## src/rtl/tc_alu_issue_pkg.sv

```systemverilog
// Shared types and constants for the TC ALU issue/retire sequencer.
package tc_alu_pkg;

  localparam int   TC_OP_W    = 8;
  localparam int   TC_RES_W   = 16;
  localparam logic TC_SEL_ADD = 1'b0;
  localparam logic TC_SEL_MUL = 1'b1;

  typedef enum logic [1:0] {
    IDLE,
    DRIVE,
    HOLD
  } tc_alu_state_t;

  typedef struct packed {
    logic [TC_OP_W-1:0] a;
    logic [TC_OP_W-1:0] b;
    logic               sel;
  } tc_alu_cmd_t;

endpackage

```

## src/rtl/tc_alu_issue_if.sv

```systemverilog
// Command-in / result-out stream bundle of the TC ALU issue stage.
interface tc_alu_issue_if;
  import tc_alu_pkg::*;

  logic                in_valid;
  logic                in_ready;
  logic [TC_OP_W-1:0]  in_a;
  logic [TC_OP_W-1:0]  in_b;
  logic                in_sel;
  logic                out_valid;
  logic                out_ready;
  logic [TC_RES_W-1:0] out_y;
  logic                out_sel;

  // master is the environment (command producer and result consumer).
  modport master (
    output in_valid, in_a, in_b, in_sel, out_ready,
    input  in_ready, out_valid, out_y, out_sel
  );

  modport slave (
    input  in_valid, in_a, in_b, in_sel, out_ready,
    output in_ready, out_valid, out_y, out_sel
  );

endinterface

```

## src/rtl/tc_alu_issue_cmd_fifo.sv

```systemverilog
// Synchronous command FIFO; the head entry is visible on pop_data without a read latency.
module tc_alu_cmd_fifo
  import tc_alu_pkg::*;
#(
  parameter int DEPTH = 4
) (
  input  logic                         clk,
  input  logic                         rst,
  input  logic                         push,
  input  tc_alu_cmd_t                  push_data,
  input  logic                         pop,
  output tc_alu_cmd_t                  pop_data,
  output logic                         full,
  output logic                         empty,
  output logic [$clog2(DEPTH+1)-1:0]   count
);

  localparam int PTR_W = $clog2(DEPTH);
  localparam int CNT_W = $clog2(DEPTH+1);

  tc_alu_cmd_t       mem [DEPTH];
  logic [PTR_W-1:0]  wr_ptr;
  logic [PTR_W-1:0]  rd_ptr;
  logic              do_push;
  logic              do_pop;

  assign full     = (count == CNT_W'(DEPTH));
  assign empty    = (count == '0);
  assign do_push  = push && !full;
  assign do_pop   = pop && !empty;
  assign pop_data = mem[rd_ptr];

  always_ff @(posedge clk) begin
    if (do_push) begin
      mem[wr_ptr] <= push_data;
    end
  end

  // Pointers are exactly log2(DEPTH) wide so they wrap on their own.
  always_ff @(posedge clk) begin
    if (rst) begin
      wr_ptr <= '0;
      rd_ptr <= '0;
      count  <= '0;
    end else begin
      if (do_push) begin
        wr_ptr <= wr_ptr + PTR_W'(1);
      end
      if (do_pop) begin
        rd_ptr <= rd_ptr + PTR_W'(1);
      end
      case ({do_push, do_pop})
        2'b10:   count <= count + CNT_W'(1);
        2'b01:   count <= count - CNT_W'(1);
        default: count <= count;
      endcase
    end
  end

endmodule

```

## src/rtl/tc_alu_issue.sv

```systemverilog
// Issue/retire sequencer wrapping the combinational TC ALU as a flow-controlled stage:
// buffers commands, drives operands for SETTLE cycles, then holds the captured result.
module tc_alu_issue
  import tc_alu_pkg::*;
#(
  parameter int DEPTH  = 4,
  parameter int SETTLE = 1
) (
  input  logic                        clk,
  input  logic                        rst,
  tc_alu_issue_if.slave               bus,
  output logic [TC_OP_W-1:0]          alu_a,
  output logic [TC_OP_W-1:0]          alu_b,
  output logic                        alu_sel,
  input  logic [TC_RES_W-1:0]         alu_y,
  output logic [$clog2(DEPTH+1)-1:0]  fifo_count
);

  if (SETTLE < 1) begin : g_settle_check
    $error("tc_alu_issue: SETTLE must be at least 1");
  end
  if ((DEPTH < 2) || ((DEPTH & (DEPTH - 1)) != 0)) begin : g_depth_check
    $error("tc_alu_issue: DEPTH must be a power of two, at least 2");
  end

  localparam int                CNT_W       = (SETTLE > 1) ? $clog2(SETTLE) : 1;
  localparam logic [CNT_W-1:0]  SETTLE_LAST = CNT_W'(SETTLE - 1);

  tc_alu_state_t     state;
  logic [CNT_W-1:0]  cnt;
  tc_alu_cmd_t       cmd_in;
  tc_alu_cmd_t       head;
  logic              fifo_full;
  logic              fifo_empty;
  logic              push_req;
  logic              pop_req;
  logic              handshake;

  assign cmd_in.a     = bus.in_a;
  assign cmd_in.b     = bus.in_b;
  assign cmd_in.sel   = bus.in_sel;
  assign bus.in_ready = !fifo_full;
  assign push_req     = bus.in_valid && !fifo_full;
  assign handshake    = bus.out_valid && bus.out_ready;
  assign pop_req      = !fifo_empty && ((state == IDLE) || ((state == HOLD) && handshake));

  tc_alu_cmd_fifo #(
    .DEPTH (DEPTH)
  ) u_fifo (
    .clk       (clk),
    .rst       (rst),
    .push      (push_req),
    .push_data (cmd_in),
    .pop       (pop_req),
    .pop_data  (head),
    .full      (fifo_full),
    .empty     (fifo_empty),
    .count     (fifo_count)
  );

  // Operands only move on a pop, so the ALU sees them stable for the whole settle window.
  always_ff @(posedge clk) begin
    if (rst) begin
      state         <= IDLE;
      cnt           <= '0;
      alu_a         <= '0;
      alu_b         <= '0;
      alu_sel       <= TC_SEL_ADD;
      bus.out_valid <= 1'b0;
      bus.out_y     <= '0;
      bus.out_sel   <= TC_SEL_ADD;
    end else begin
      case (state)
        IDLE: begin
          if (pop_req) begin
            alu_a   <= head.a;
            alu_b   <= head.b;
            alu_sel <= head.sel;
            cnt     <= SETTLE_LAST;
            state   <= DRIVE;
          end
        end
        DRIVE: begin
          if (cnt != '0) begin
            cnt <= cnt - CNT_W'(1);
          end else begin
            bus.out_y     <= alu_y;
            bus.out_sel   <= alu_sel;
            bus.out_valid <= 1'b1;
            state         <= HOLD;
          end
        end
        HOLD: begin
          if (handshake) begin
            bus.out_valid <= 1'b0;
            if (pop_req) begin
              alu_a   <= head.a;
              alu_b   <= head.b;
              alu_sel <= head.sel;
              cnt     <= SETTLE_LAST;
              state   <= DRIVE;
            end else begin
              state <= IDLE;
            end
          end
        end
        default: state <= IDLE;
      endcase
    end
  end

endmodule

```

## src/flat_wrapper.sv

```systemverilog
// flat-port wrapper written by rule: the top's interface ports become plain ports
module tc_alu_issue_flat import tc_alu_pkg::*;
#(
  parameter int DEPTH  = 4,
  parameter int SETTLE = 1
)
  (clk, rst, alu_a, alu_b, alu_sel, alu_y, fifo_count, bus_in_valid, bus_in_a, bus_in_b, bus_in_sel, bus_out_ready, bus_in_ready, bus_out_valid, bus_out_y, bus_out_sel);
  tc_alu_issue_if bus_i ();
  input  logic clk;
  input  logic rst;
  output logic [TC_OP_W-1:0] alu_a;
  output logic [TC_OP_W-1:0] alu_b;
  output logic alu_sel;
  input  logic [TC_RES_W-1:0] alu_y;
  output logic [$clog2(DEPTH+1)-1:0] fifo_count;
  input wire logic [$bits(bus_i.in_valid)-1:0] bus_in_valid;
  input wire logic [$bits(bus_i.in_a)-1:0] bus_in_a;
  input wire logic [$bits(bus_i.in_b)-1:0] bus_in_b;
  input wire logic [$bits(bus_i.in_sel)-1:0] bus_in_sel;
  input wire logic [$bits(bus_i.out_ready)-1:0] bus_out_ready;
  output wire logic [$bits(bus_i.in_ready)-1:0] bus_in_ready;
  output wire logic [$bits(bus_i.out_valid)-1:0] bus_out_valid;
  output wire logic [$bits(bus_i.out_y)-1:0] bus_out_y;
  output wire logic [$bits(bus_i.out_sel)-1:0] bus_out_sel;
  assign bus_i.in_valid = bus_in_valid;
  assign bus_i.in_a = bus_in_a;
  assign bus_i.in_b = bus_in_b;
  assign bus_i.in_sel = bus_in_sel;
  assign bus_i.out_ready = bus_out_ready;
  assign bus_in_ready = bus_i.in_ready;
  assign bus_out_valid = bus_i.out_valid;
  assign bus_out_y = bus_i.out_y;
  assign bus_out_sel = bus_i.out_sel;
  tc_alu_issue #(.DEPTH(DEPTH), .SETTLE(SETTLE)) u_core (.clk(clk), .rst(rst), .bus(bus_i), .alu_a(alu_a), .alu_b(alu_b), .alu_sel(alu_sel), .alu_y(alu_y), .fifo_count(fifo_count));
endmodule
```

## config.mk

```make
export PLATFORM = ihp-sg13g2
export DESIGN_NAME = tc_alu_issue_flat
export DESIGN_NICKNAME = d
export VERILOG_FILES = /design/src/rtl/tc_alu_issue_pkg.sv /design/src/rtl/tc_alu_issue_if.sv /design/src/rtl/tc_alu_issue_cmd_fifo.sv /design/src/rtl/tc_alu_issue.sv /design/src/flat_wrapper.sv
export SDC_FILE = /design/constraint.sdc
export NUM_CORES = 1
export LEC_CHECK = 0
export ABC_CLOCK_PERIOD_IN_PS = 1500
export BUFFER_PORTS_ARGS = -buffer_cell sg13g2_buf_4
export CORE_MARGIN = 20
export CORE_UTILIZATION = 51
export CTS_CLUSTER_SIZE = 7
export DETAILED_ROUTE_END_ITERATION = 10
export GPL_TIMING_DRIVEN = 0
export PLACE_DENSITY = 0.77
export SETUP_SLACK_MARGIN = 0.05
export SLEW_MARGIN = 20
export SYNTH_ARGS = -nofsm -noshare
export SYNTH_HDL_FRONTEND = slang
export SYNTH_HIERARCHICAL = 1
export SYNTH_SLANG_ARGS = --single-unit
```

## constraint.sdc

```tcl
create_clock -name clk -period 1.5 [get_ports clk]
set_input_delay 0.3 -clock clk [delete_from_list [all_inputs] [get_ports clk]]
set_output_delay 0.3 -clock clk [all_outputs]
set_load 0.03 [all_outputs]
```

After elaboration in Yosys (flattened, before gate mapping)
Memory sizes are Yosys's and may differ from the RTL's. A register that Yosys moved wholly into a read port is not among the register bits.
Cells that the tools add are included.
{ "classes": {"n_addsub": 5, "n_eq_ne": 8, "muxes": 26, "n_bitwise": 1, "reduce_logical": 20} }
{ "ops": {"columns": ["op", "count"], "rows": [
  ["$mux 8", 4],
  ["$pmux 8 s2", 2],
  ["$mux 1", 10],
  ["$mux 2", 5],
  ["$logic_and 1x1->1", 6],
  ["$pmux 2 s3", 1],
  ["$pmux 3 s2", 1],
  ["$reduce_and 2->1", 3],
  ["$reduce_and 3->1", 2],
  ["$reduce_bool 2->1", 3],
  ["$add 2x1->2 const B", 2],
  ["$eq 2x1->1 const B", 2],
  ["$eq 2x2->1 const B", 2],
  ["$ne 2x2->1 const B", 2],
  ["$pmux 1 s2", 2],
  ["$add 3x1->3 const B", 1],
  ["$eq 3x3->1 const B", 1],
  ["$logic_not 3->1", 1],
  ["$pmux 1 s3", 1],
  ["$reduce_bool 3->1", 1],
  ["$sub 3x1->3 const B", 1],
  ["$logic_not 1->1", 2],
  ["$logic_not 2->1", 1],
  ["$ne 2x1->1 const B", 1],
  ["3 further kinds", 3]
]} }
{ "word_totals": {"regBits": 45, "mem_bits_rw": 68, "output_inout_bits": 39, "memories": 1} }
{ "memory_table": {"columns": ["memory", "words", "word_bits", "read_ports", "rd_ports_with_merged_regs", "wr", "line", "source"], "rows": [
  ["u_core.u_fifo.mem", 4, 17, 1, 1, 1, "tc_alu_issue_cmd_fifo.sv:21", "tc_alu_cmd_t mem [DEPTH];"]
]} }

Depth between registers and ports, before layout
Gate-level depths: netlist (run 1).
{ "depth": {"ltp_word": 7, "depth_mapped": 11, "ltp_nobuf": 7} }

Modules after synthesis
The synthesis (run 1) kept the hierarchy.
{ "by_module_without_submodules": {"columns": ["mod", "n_inst", "cells_per_inst", "area_per_inst_um2", "seq_area_each_um2"], "rows": [
  ["tc_alu_cmd_fifo", 1, 217, 6332.3, 3772.1],
  ["tc_alu_issue", 1, 165, 3153.4, 1812.6]
]} }

Least setup slack after synthesis (run 1)
OpenSTA, ideal clock, no wires.
{ "synth_timing": {"kind": "flip-flop to flip-flop", "from": "register u_core.u_fifo.count[0]", "to": "memory u_core/u_fifo/mem[0][10] (netlist bit)", "setup_time_ns": 0.122, "arrival_ns": 1.456, "required_ns": 1.378, "setup_slack_ns": -0.077, "stages_incl_launch_ff": 9, "path_buffers": 2, "period_less_slack_ns": 1.577, "path_cell_list": "dfrbpq_1 > buf_16 > nand2b_2 > nor2_1 > nor2b_1 > o21ai_1 > nor3_2 > buf_8 > mux2_1"} }
{ "synth_between": {"elab_chain_cells": 6} }
{ "synth_rtl": {"columns": ["element", "line", "source"], "rows": [
  ["from (decl)", "tc_alu_issue_cmd_fifo.sv:15", "output logic [$clog2(DEPTH+1)-1:0] count"],
  ["from (signal assigned)", "tc_alu_issue_cmd_fifo.sv:53", "2'b10: count <= count + CNT_W'(1);"],
  ["from (signal assigned)", "tc_alu_issue_cmd_fifo.sv:54", "2'b01: count <= count - CNT_W'(1);"],
  ["from (signal assigned)", "tc_alu_issue_cmd_fifo.sv:55", "default: count <= count;"],
  ["$eq 3x3->1", "tc_alu_issue_cmd_fifo.sv:27", "assign full = (count == CNT_W'(DEPTH));"],
  ["named net u_core.fifo_full", "tc_alu_issue.sv:33", "logic fifo_full;"],
  ["$logic_not 1->1", "tc_alu_issue.sv:43", "assign push_req = bus.in_valid && !fifo_full;"],
  ["$logic_and 1x1->1", "tc_alu_issue.sv:43", null],
  ["named net u_core.push_req", "tc_alu_issue.sv:35", "logic push_req;"],
  ["$logic_and 1x1->1", "tc_alu_issue_cmd_fifo.sv:29", "assign do_push = push && !full;"],
  ["$mux 1", "tc_alu_issue_cmd_fifo.sv:34", "if (do_push) begin"],
  ["$mux 1 (not written as such)", "tc_alu_issue_cmd_fifo.sv:35", "mem[wr_ptr] <= push_data;"],
  ["to (decl)", "tc_alu_issue_cmd_fifo.sv:21", null]
]} }
The timed path passes the listed nets, and every way through them passes these cells.

Worst setup path in the final report (run 1)
{ "layout_timing": {"from": "register u_core.u_fifo.count[1]", "to": "memory u_core/u_fifo/mem[3][15] (netlist bit)"} }
The elaborated chain is that of the path after synthesis.

==> results of run 1 <==
worst paths after layout:
path | endpoint | from
setup / recovery | u_core/u_fifo/mem[3][15]$_DFFE_PP_ | u_core/u_fifo/count[1]$_SDFFE_PP0P_
hold / removal | u_core/bus.out_y[8]$_SDFFE_PP0P_ | alu_y[8]
setup reg to reg | u_core/u_fifo/mem[3][15]$_DFFE_PP_ | u_core/u_fifo/count[1]$_SDFFE_PP0P_
hold reg to reg | u_core/bus.out_y[14]$_SDFFE_PP0P_ | u_core/bus.out_y[14]$_SDFFE_PP0P_
synthesized netlist by cell type (3+ instances only):
master      n  area, um^2
a21oi_1    21       190.5
buf_1       4       29.03
buf_2      10       90.72
buf_8       6       141.5
dfrbpq_1  114        5585
inv_1       4       21.77
mux2_1     63        1143
mux2_2     23       459.0
mux4_1     17       647.7
nand2_1    35       254.0
nor2_1      8       58.06
nor2b_1    41       372.0
o21ai_1     3       27.22
critical path: stages, from the launching register on:
cell,delay (ps)
dfrbpq_2,200
buf_8,80
buf_16,60
buf_2,70
nor2_2,40
nor2b_2,70
and2_1,100
o21ai_1,100
or2_1,160
buf_8,90
buf_8,80
buf_16,80
mux2_1,140
where the power goes:
| group | switching (W) | internal (W) |
|---|---|---|
| logic | 0.000472 | 0.000843 |
| clock network | 0.000971 | 0.00161 |
| registers | 0.000244 | 0.00504 |
| total | 0.00169 | 0.00749 |
stage by stage:
stage / area (um^2) / instances
after floorplan: 10300 / 494
after global placement: 11390 / 569
after detailed placement: 11550 / 591
after CTS: 12790 / 668
after global routing: 12840 / 673
final: 12840 / 673
flip-flops by register name, summed over array words and instances (netlist names), named ones only:
name / count
u_core/bus.out_valid: 1
u_core/u_fifo/wr_ptr: 2
u_core/u_fifo/mem: 68
u_core/alu_sel: 1
u_core/bus.out_sel: 1
u_core/u_fifo/count: 3
u_core/alu_a: 8
u_core/alu_b: 8
u_core/state: 2
u_core/u_fifo/rd_ptr: 2
u_core/bus.out_y: 16
kinds of logic after synthesis:
family,after synthesis
compound gates,27
xor+xnor,4
buf+inv,28
flops,114
mux,103
other cells,2
simple gates,104
final cells by class:
cell class,count,share of cell area [%]
inverters,4,0.1695
repair buffers,118,12.69
clock inverters,14,0.5933
flip-flops and latches,114,43.51
multi-input cells,238,27.26
clock buffers,49,6.668
tie cells,114,6.442
plain buffers,22,2.670
layer usage:
layer	wire, um	track usage, %	up-vias
Metal5	5	0	-
Metal3	7493	11.93	43
Metal1	-	-	1913
Metal2	9851	20.12	1620
Metal4	147	0	2
timing repair:
action	4_1_cts	5_1_grt
gates resized for setup	41	8
endpoints found under the hold margin	1	0
setup endpoints to repair	92	52
hold buffers	1	0
setup buffers	15	6
pin swaps	8	7
==> metrics, run 1 <==
status finished with violations; failing checks fanout limit; Initial DRT Pass Iterations 4; Setup TNS Final 0 ps; H-tree depth 5; multiplexer share of the synthesized area 23.72%; nets@finish 698; pre-CTS WS -655.6 ps; CP max FO 8; ANT cells 0; Synth Warn # 5; main combinational cell family by area after synthesis multiplexers; die area 31,110 um^2; Worst Tran Pin Value 295.5 ps; fill count 758; Reg2Reg Setup Slack 100 ps; fmax 714.4 MHz; Final Hold Slack 42.07 ps; port bufs 75; Final Max Tran Viols 0; Leak Pwr 427.5 nW; DRT iter0 DRCs 116; Worst R2R Path Depth 12; Startpoint Class flip-flop; Syn Inst Count 382; largest net degree at the start of global routing 17; multi-input combinational cell area 3502 um^2; Hold Vio Cnt, Final 0; post-DR wirelength/cell 26.00 um; Setup crit end kind flip-flop; Num CTS Buffers 49; Die Span Y 176.4 um; Total GRT Usage 7.772%; worst hold path stage count 3; antenna-violating nets left 0; initial antenna violation count 0; Die Wd 176.4 um; Seq cells post-synth 114; final-report setup violation count 0; sequential share of the synthesized area 58.88%; row count 35; Max Root-Sink Buffers 3; clk slew on worst S/H paths 40 ps; Synth-to-Final Area Change 35.41%; Register Area 5588 um^2; most common cell after layout, fill and taps aside tiehi; maximum VDD drop 6767 uV; total wire length 17.50 mm; Slew headroom 88.21%; Ports 76; root buffer cell buf_4; via count 3,578; core box area 17,970 um^2; most frequent cells in the layout tiehi, buf_4, dfrbpq_1, mux2_1, nor2b_1; first-pass GRT wire length 27.13 mm; fin crit period 1400 ps; Vias/cell 5.316; CP Data Required Time 1800 ps; max-fanout violation count 1; CTS tree done; Compound-Gate Fraction of Synth Area 2.754%; gr ovfl total 0; period utilization 93.32%; Crit Path Category reg -> reg; Hold/Removal Path Class in -> reg; Tot Pwr 0.009180 W; final core occ 71.47%; library cells used by synthesis 34; Initial Util 52.78%; cell area after synthesis 9486 um^2; Num Clock Sinks 114; PwrDens 714.7 nW/um^2; Post-Syn Area per Cell 24.83 um^2; max-cap viol count 0; Main synth FF type dfrbpq_1; GP Congestion 0.5186; xor and xnor area share after synthesis 0.6121%; fraction of layout cells with a size suffix above 1 28.83%; vias in the first global route 3,942; Setup Skew 11.54 ps; unrepaired setup endpoints after global routing yes; DPL Wire Length 12.65 mm; Taps Inserted 0; simple-gate share of the synthesized area 9.640%; Setup WS post-layout 100.1 ps; Worst-Skew Late Latency 430 ps; DRC 0; critical path data arrival time 1700 ps
Note: power is estimated with default switching activity, not from simulation.
==> run 2, diff against run 1 <==
--- a/config.mk
+++ b/config.mk
@@ -11,8 +11,8 @@
 export CORE_UTILIZATION = 51
 export CTS_CLUSTER_SIZE = 7
 export DETAILED_ROUTE_END_ITERATION = 10
-export GPL_TIMING_DRIVEN = 0
-export PLACE_DENSITY = 0.77
+export GPL_TIMING_DRIVEN = 1
+export PLACE_DENSITY = 0.85
 export SETUP_SLACK_MARGIN = 0.05
 export SLEW_MARGIN = 20
 export SYNTH_ARGS = -nofsm -noshare
==> run 2 against run 1 <==
- the flow still finishes with violations (fanout limit)
- core utilization fell by 3.3 points
- final cell count fell by 4.2%
- die area did not move
- sequential power barely moved
- critical path type unchanged
- largest cell class unchanged
- highest routed layer is now Metal4
==> metrics, run 2 (synthesis gave the netlist of run 1 again) <==
status finished with violations; failing checks fanout limit; fin crit period 1365 ps (-35.30 ps); clock power share 28.1% (about the same); fmax 732.8 MHz (+2.6%); sequential power share 58.9% (+1.3 points); largest net degree at the start of global routing 17 (unchanged); busiest layer in global routing Metal2; Startpoint Class flip-flop; CP Data Required Time 1800 ps (about the same); unrepaired setup endpoints after global routing no; Taps Inserted 0 (unchanged); Setup crit end kind flip-flop; critical path cell sequence nand2b_2 -> nor2_1 -> nor2b_2 -> and2_1 -> o21ai_1 -> or2_1 -> buf_1 -> mux2_1; post-DR wirelength/cell 25.13 um (-3.4%); gr ovfl total 0 (unchanged); Synth-to-Final Area Change 29.11%; die area 31,110 um^2 (unchanged); DPL Wire Length 12.03 mm (-5.0%); via count 3,389 (-5.3%); most common cell after layout, fill and taps aside tiehi; Hold Buf Count CTS 0 (-1); switching share of power 17.87% (-0.52 points); Setup Skew 8.944 ps (-2.594 ps); period utilization 90.97% (-2.4 points); Final Max Tran Viols 0 (unchanged); Worst Tran Pin Value 235.0 ps (-60.53 ps); DRT iter0 DRCs 135 (+16%); max-cap viol count 0 (unchanged); GRT Metal4 Usage 0% (unchanged); Tot Pwr 0.009001 W (-2.0%); Setup TNS Final 0 ps (unchanged); row count 35 (unchanged); CTS resizes 0 (-100%); Slew headroom 90.63% (+2.4 points); Leak Pwr 455.6 nW (+6.6%); core box area 17,970 um^2 (unchanged); PwrDens 734.9 nW/um^2 (+2.8%); total wire length 16.21 mm (-7.4%); port bufs 75 (unchanged); CTS tree done; final core occ 68.15% (-3.3 points); Post-CTS Setup Inserts 0 (-15); Initial DRT Pass Iterations 4 (unchanged); first-pass GRT wire length 25.55 mm (-5.8%); Gate power share 13.0% (-1.3 points); Num CTS Buffers 49 (unchanged); Hold Vio Cnt, Final 0 (unchanged); cell at the slowest stage of the critical path dfrbpq_2; family with the most delay on the worst path simple AND/OR/NAND/NOR gates; Metal2 Use GR 18.73% (-1.4 points); Total GRT Usage 7.247% (-0.53 points); antenna-violating nets left 0 (unchanged); max reg flops 68 (unchanged); initial antenna violation count 0 (unchanged); Crit Path Category reg -> reg; DRC 0 (unchanged); Die Span Y 176.4 um (unchanged); Die Wd 176.4 um (unchanged); Initial Util 52.78% (unchanged); clk slew on worst S/H paths 40 ps (about the same); Vias/cell 5.254 (-1.2%); max-fanout violation count 1 (unchanged); maximum VDD drop 5961 uV (-12%); critical path data arrival time 1670 ps (-30 ps); CP max FO 7 (-1); fraction of layout cells with a size suffix above 1 26.20% (-2.6 points); CP bufs+invs 1 (-5); final-report setup violation count 0 (unchanged); Max Root-Sink Buffers 3 (unchanged); Num Clock Sinks 114 (unchanged); largest registers u_core/u_fifo/mem: 68 flops, u_core/bus.out_y: 16 flops; nets@finish 670 (-4.0%); ANT cells 0 (unchanged); Worst-Skew Late Latency 430 ps (about the same); most frequent cells in the layout tiehi, dfrbpq_1, buf_4, mux2_1, nor2b_1; Ports 76 (unchanged); Internal Pwr Total 0.007392 W (-1.3%); slowest stage delay, CP 200 ps (about the same); GP Congestion 0.5330 (+2.8%); root buffer cell buf_4; grt Metal3 use 11.15% (-0.78 points); Biggest register u_core/u_fifo/mem; vias in the first global route 3,761 (-4.6%); H-tree depth 5 (unchanged); NetSw 0.001608 W (-4.7%); Hold/Removal Path Class in -> reg
-- run 2: power by group through the flow --
| stage | combinational [W] | sequential (W) | clock (W) |
|---|---|---|---|
| 2_1_floorplan | 0.000846 | 0.00532 | 0 |
| 3_3_place_gp | 0.00113 | 0.00531 | 0 |
| 3_5_place_dp | 0.00116 | 0.00534 | 0 |
| 4_1_cts | 0.00117 | 0.00531 | 0.00256 |
| 5_1_grt | 0.00126 | 0.00535 | 0.00272 |
| 6_report | 0.00117 | 0.00530 | 0.00253 |
-- run 2: tightest hold or removal path: stages --
cell and delay (ps):
buf_4 60, nand2_1 30, a21oi_1 50
-- run 2: metrics by stage --
step | std cells | worst slack (ps) | area (um^2) | hold WS, ps
global route | 645 | 53.46 | 12250 | 24.24
global placement | 582 | 124.6 | 11290 | 286.6
detailed placement | 582 | 93.94 | 11290 | 294.8
CTS | 645 | 57.43 | 12230 | 34.11
floorplan | 494 | 60.66 | 10300 | 298.5
finish | 645 | 135.4 | 12250 | 49.01
-- run 2: path summary, 6_finish.rpt --
kind / from / to / slack (ps) / cells past startpoint
worst min-delay path: alu_y[15] / u_core/bus.out_y[15]$_SDFFE_PP0P_ / 50 / 3
worst max-delay path: u_core/u_fifo/count[0]$_SDFFE_PP0P_ / u_core/u_fifo/mem[3][16]$_DFFE_PP_ / 140 / 8
worst min register to register: u_core/bus.out_y[1]$_SDFFE_PP0P_ / u_core/bus.out_y[1]$_SDFFE_PP0P_ / 300 / 2
worst max register to register: u_core/u_fifo/count[0]$_SDFFE_PP0P_ / u_core/u_fifo/mem[3][16]$_DFFE_PP_ / 140 / 8
-- run 2: cell type report --
cell class / count / area, um^2
clock buffers: 49 / 856.4
multi-input cells: 238 / 3487
repair buffers: 112 / 1390
fillers: 767 / 5724
clock inverters: 14 / 76.20
flip-flops and latches: 114 / 5588
tie cells: 114 / 827.4
inverters: 4 / 21.77
-- run 2: routing by layer --
layer	wire length [um]	share of wire, %	vias up
Metal1	-	-	1849
Metal2	9296	57	1512
Metal3	6831	42	28
Metal4	78	0.48	0
Metal5	0	0	-
==> run 3, diff against run 2 <==
--- a/config.mk
+++ b/config.mk
@@ -6,11 +6,11 @@
 export NUM_CORES = 1
 export LEC_CHECK = 0
 export ABC_CLOCK_PERIOD_IN_PS = 1500
-export BUFFER_PORTS_ARGS = -buffer_cell sg13g2_buf_4
 export CORE_MARGIN = 20
-export CORE_UTILIZATION = 51
+export CORE_UTILIZATION = 55
 export CTS_CLUSTER_SIZE = 7
 export DETAILED_ROUTE_END_ITERATION = 10
+export DONT_BUFFER_PORTS = 1
 export GPL_TIMING_DRIVEN = 1
 export PLACE_DENSITY = 0.85
 export SETUP_SLACK_MARGIN = 0.05
==> run 3 against run 2 <==
- the flow still finishes with violations (fanout limit)
- via count rose by 2.2%
- clock-buffer cell count did not move
- setup slack got worse by 15 ps
- final cell count fell by 4.2%
- sequential share of layout area rose by 0.96 points
- clock power rose by 2%
- register-to-register slack got worse by 20 ps
- power barely moved
- fmax fell by 1.1%
- sequential power rose by 2%
- die area fell by 5.6%
- highest routed layer unchanged
==> metrics, run 3 (synthesis gave the netlist of run 1 again) <==
unrepaired setup endpoints after global routing no; post-DR wirelength/cell 27.51 um (+9.5%); vias in the first global route 3,611 (-4.0%); gr ovfl total 0 (unchanged); Post-Place Cell Area 10,190 um^2 (-9.8%); switching share of power 18.38% (+0.51 points); first-pass GRT wire length 25.30 mm (-0.96%); Max Root-Sink Buffers 3 (unchanged); row count 34 (-2.9%); post-route cell area 12,000 um^2 (-2.1%); Ports 76 (unchanged); sequential power share 60.0% (+1.1 points); Total GRT Usage 7.849% (+0.60 points); final-report setup violation count 0 (unchanged); max reg flops 68 (unchanged); maximum VDD drop 8731 uV (+46%); ANT cells 0 (unchanged); Gate power share 11.3% (-1.7 points); max-fanout violation count 1 (unchanged); clk slew on worst S/H paths 40 ps (about the same); Slew headroom 84.35% (-6.3 points); clock power share 28.7% (+0.6 points); core box area 16,840 um^2 (-6.3%); most frequent cells in the layout tiehi, dfrbpq_1, mux2_1, dlygate4sd3_1, nor2b_1; max-cap viol count 0 (unchanged); Internal Pwr Total 0.007341 W (-0.68%); Initial DRT Pass Iterations 4 (unchanged); Die Span Y 171.3 um (-2.9%); initial antenna violation count 0 (unchanged); critical path data arrival time 1680 ps (about the same); Hold Vio Cnt, Final 0 (unchanged); fin crit period 1380 ps (+15.25 ps); antenna-violating nets left 0 (unchanged); Setup crit end kind flip-flop; largest registers u_core/u_fifo/mem: 68 flops, u_core/bus.out_y: 16 flops; root buffer cell buf_4; Hold/Removal Path Class in -> reg; largest net degree at the start of global routing 36 (+19); Die Wd 171.3 um (-2.9%); Setup TNS Final 0 ps (unchanged); Num Clock Sinks 114 (unchanged); Vias/cell 5.602 (+6.6%); Crit Path Category reg -> reg; Biggest register u_core/u_fifo/mem; Num CTS Buffers 49 (unchanged); PwrDens 749.9 nW/um^2 (+2.0%); CP Data Required Time 1810 ps (about the same); Startpoint Class flip-flop; Initial Util 56.32% (+3.5 points); DPL Wire Length 10.98 mm (-8.7%); DRC 0 (unchanged); Setup Skew 8.774 ps (-0.1699 ps); period utilization 91.99% (+1.0 points); die area 29,350 um^2 (-5.6%); Worst Tran Pin Value 392.5 ps (+157.6 ps); nets@finish 643 (-4.0%); GP Congestion 0.4712 (-12%); DRT iter0 DRCs 116 (-14%); via count 3,462 (+2.2%); CTS tree done; Leak Pwr 398.3 nW (-13%); CP max FO 6 (-1); NetSw 0.001653 W (+2.8%); fill count 679 (-11%); fraction of layout cells with a size suffix above 1 15.53% (-11 points); Synth-to-Final Area Change 26.45%; H-tree depth 5 (unchanged); failing checks fanout limit; total wire length 17.00 mm (+4.9%); most common cell after layout, fill and taps aside tiehi; port bufs 0 (-100%); Final Max Tran Viols 0 (unchanged); fmax 724.7 MHz (-1.1%); Worst-Skew Late Latency 430 ps (about the same); status finished with violations; Taps Inserted 0 (unchanged)
run 3: cell types whose count changed in the layout (fill, tap and decap cells not counted):
cell	change
buf_4	-74
dlygate4sd3_1	+48
buf_2	-3
buf_8	+3
buf_1	-1
or2_1	-1
or2_2	+1
run 3: power by group through the flow:
stage	combinational (W)	clock [W]	sequential, W
6_report	0.00102	0.00258	0.00540
2_1_floorplan	0.000846	0	0.00532
4_1_cts	0.000965	0.00258	0.00541
5_1_grt	0.00108	0.00277	0.00545
3_3_place_gp	0.000864	0	0.00541
3_5_place_dp	0.000888	0	0.00544
run 3: per-stage QoR:
| step | setup WS [ps] | total power (W) | utilization (%) | hold WS, ps | cells |
|---|---|---|---|---|---|
| 6_report | 120.2 | 0.008995 | 71.22 | 10.83 | 618 |
| 5_1_grt | 36.88 | 0.009300 | 71.22 | -18.84 | 618 |
| 4_1_cts | 62.49 | 0.008955 | 69.47 | 0.9084 | 597 |
| 3_5_place_dp | 19.28 | 0.006332 | 60.49 | 309.4 | 497 |
| 3_3_place_gp | 137.2 | 0.006276 | 60.49 | 308.2 | 497 |
| 2_1_floorplan | 60.66 | 0.006164 | - | 298.5 | 494 |
run 3: layout make-up:
cell class,count,area [um^2],area share (%)
tie,114,827.4,6.898
multi-input combinational,238,3489,29.09
inverter,4,21.77,0.1815
timing repair buffer,85,1136,9.469
sequential,114,5588,46.59
clock buffer,49,856.4,7.140
clock inverter,14,76.20,0.6353
run 3: critical path, stage by stage, from the launching register on:
cell      delay, ps
dfrbpq_2        220
nand2b_2        120
nor2_1           60
nor2b_2          80
and2_1          110
o21ai_1         130
nor2_2          200
buf_1           120
buf_1            80
mux2_1          160
run 3: timing repair:
action	CTS	global route
setup buffers	3	2
resized for setup	1	5
gates cloned	0	0
hold endpoints to repair	52	42
pin swaps	2	1
endpoints found under the setup margin	28	69
hold buffers	34	14
run 3: worst paths after layout:
| kind | slack (ps) | cells after the start | endpoint | from |
|---|---|---|---|---|
| worst min-delay path | 10 | 1 | u_core/u_fifo/mem[1][13]$_DFFE_PP_ | bus_in_a[4] |
| worst max-delay path | 120 | 9 | u_core/u_fifo/mem[1][1]$_DFFE_PP_ | u_core/u_fifo/count[0]$_SDFFE_PP0P_ |
| worst min register to register | 320 | 1 | u_core/u_fifo/mem[3][1]$_DFFE_PP_ | u_core/u_fifo/mem[3][1]$_DFFE_PP_ |
| worst max register to register | 120 | 9 | u_core/u_fifo/mem[1][1]$_DFFE_PP_ | u_core/u_fifo/count[0]$_SDFFE_PP0P_ |
run 3: routing by layer:
| metal | global-route usage (%) | wire length, um |
|---|---|---|
| Metal5 | 0 | 0 |
| Metal4 | 0.1101 | 414 |
| Metal3 | 11.62 | 7100 |
| Metal2 | 20.77 | 9484 |
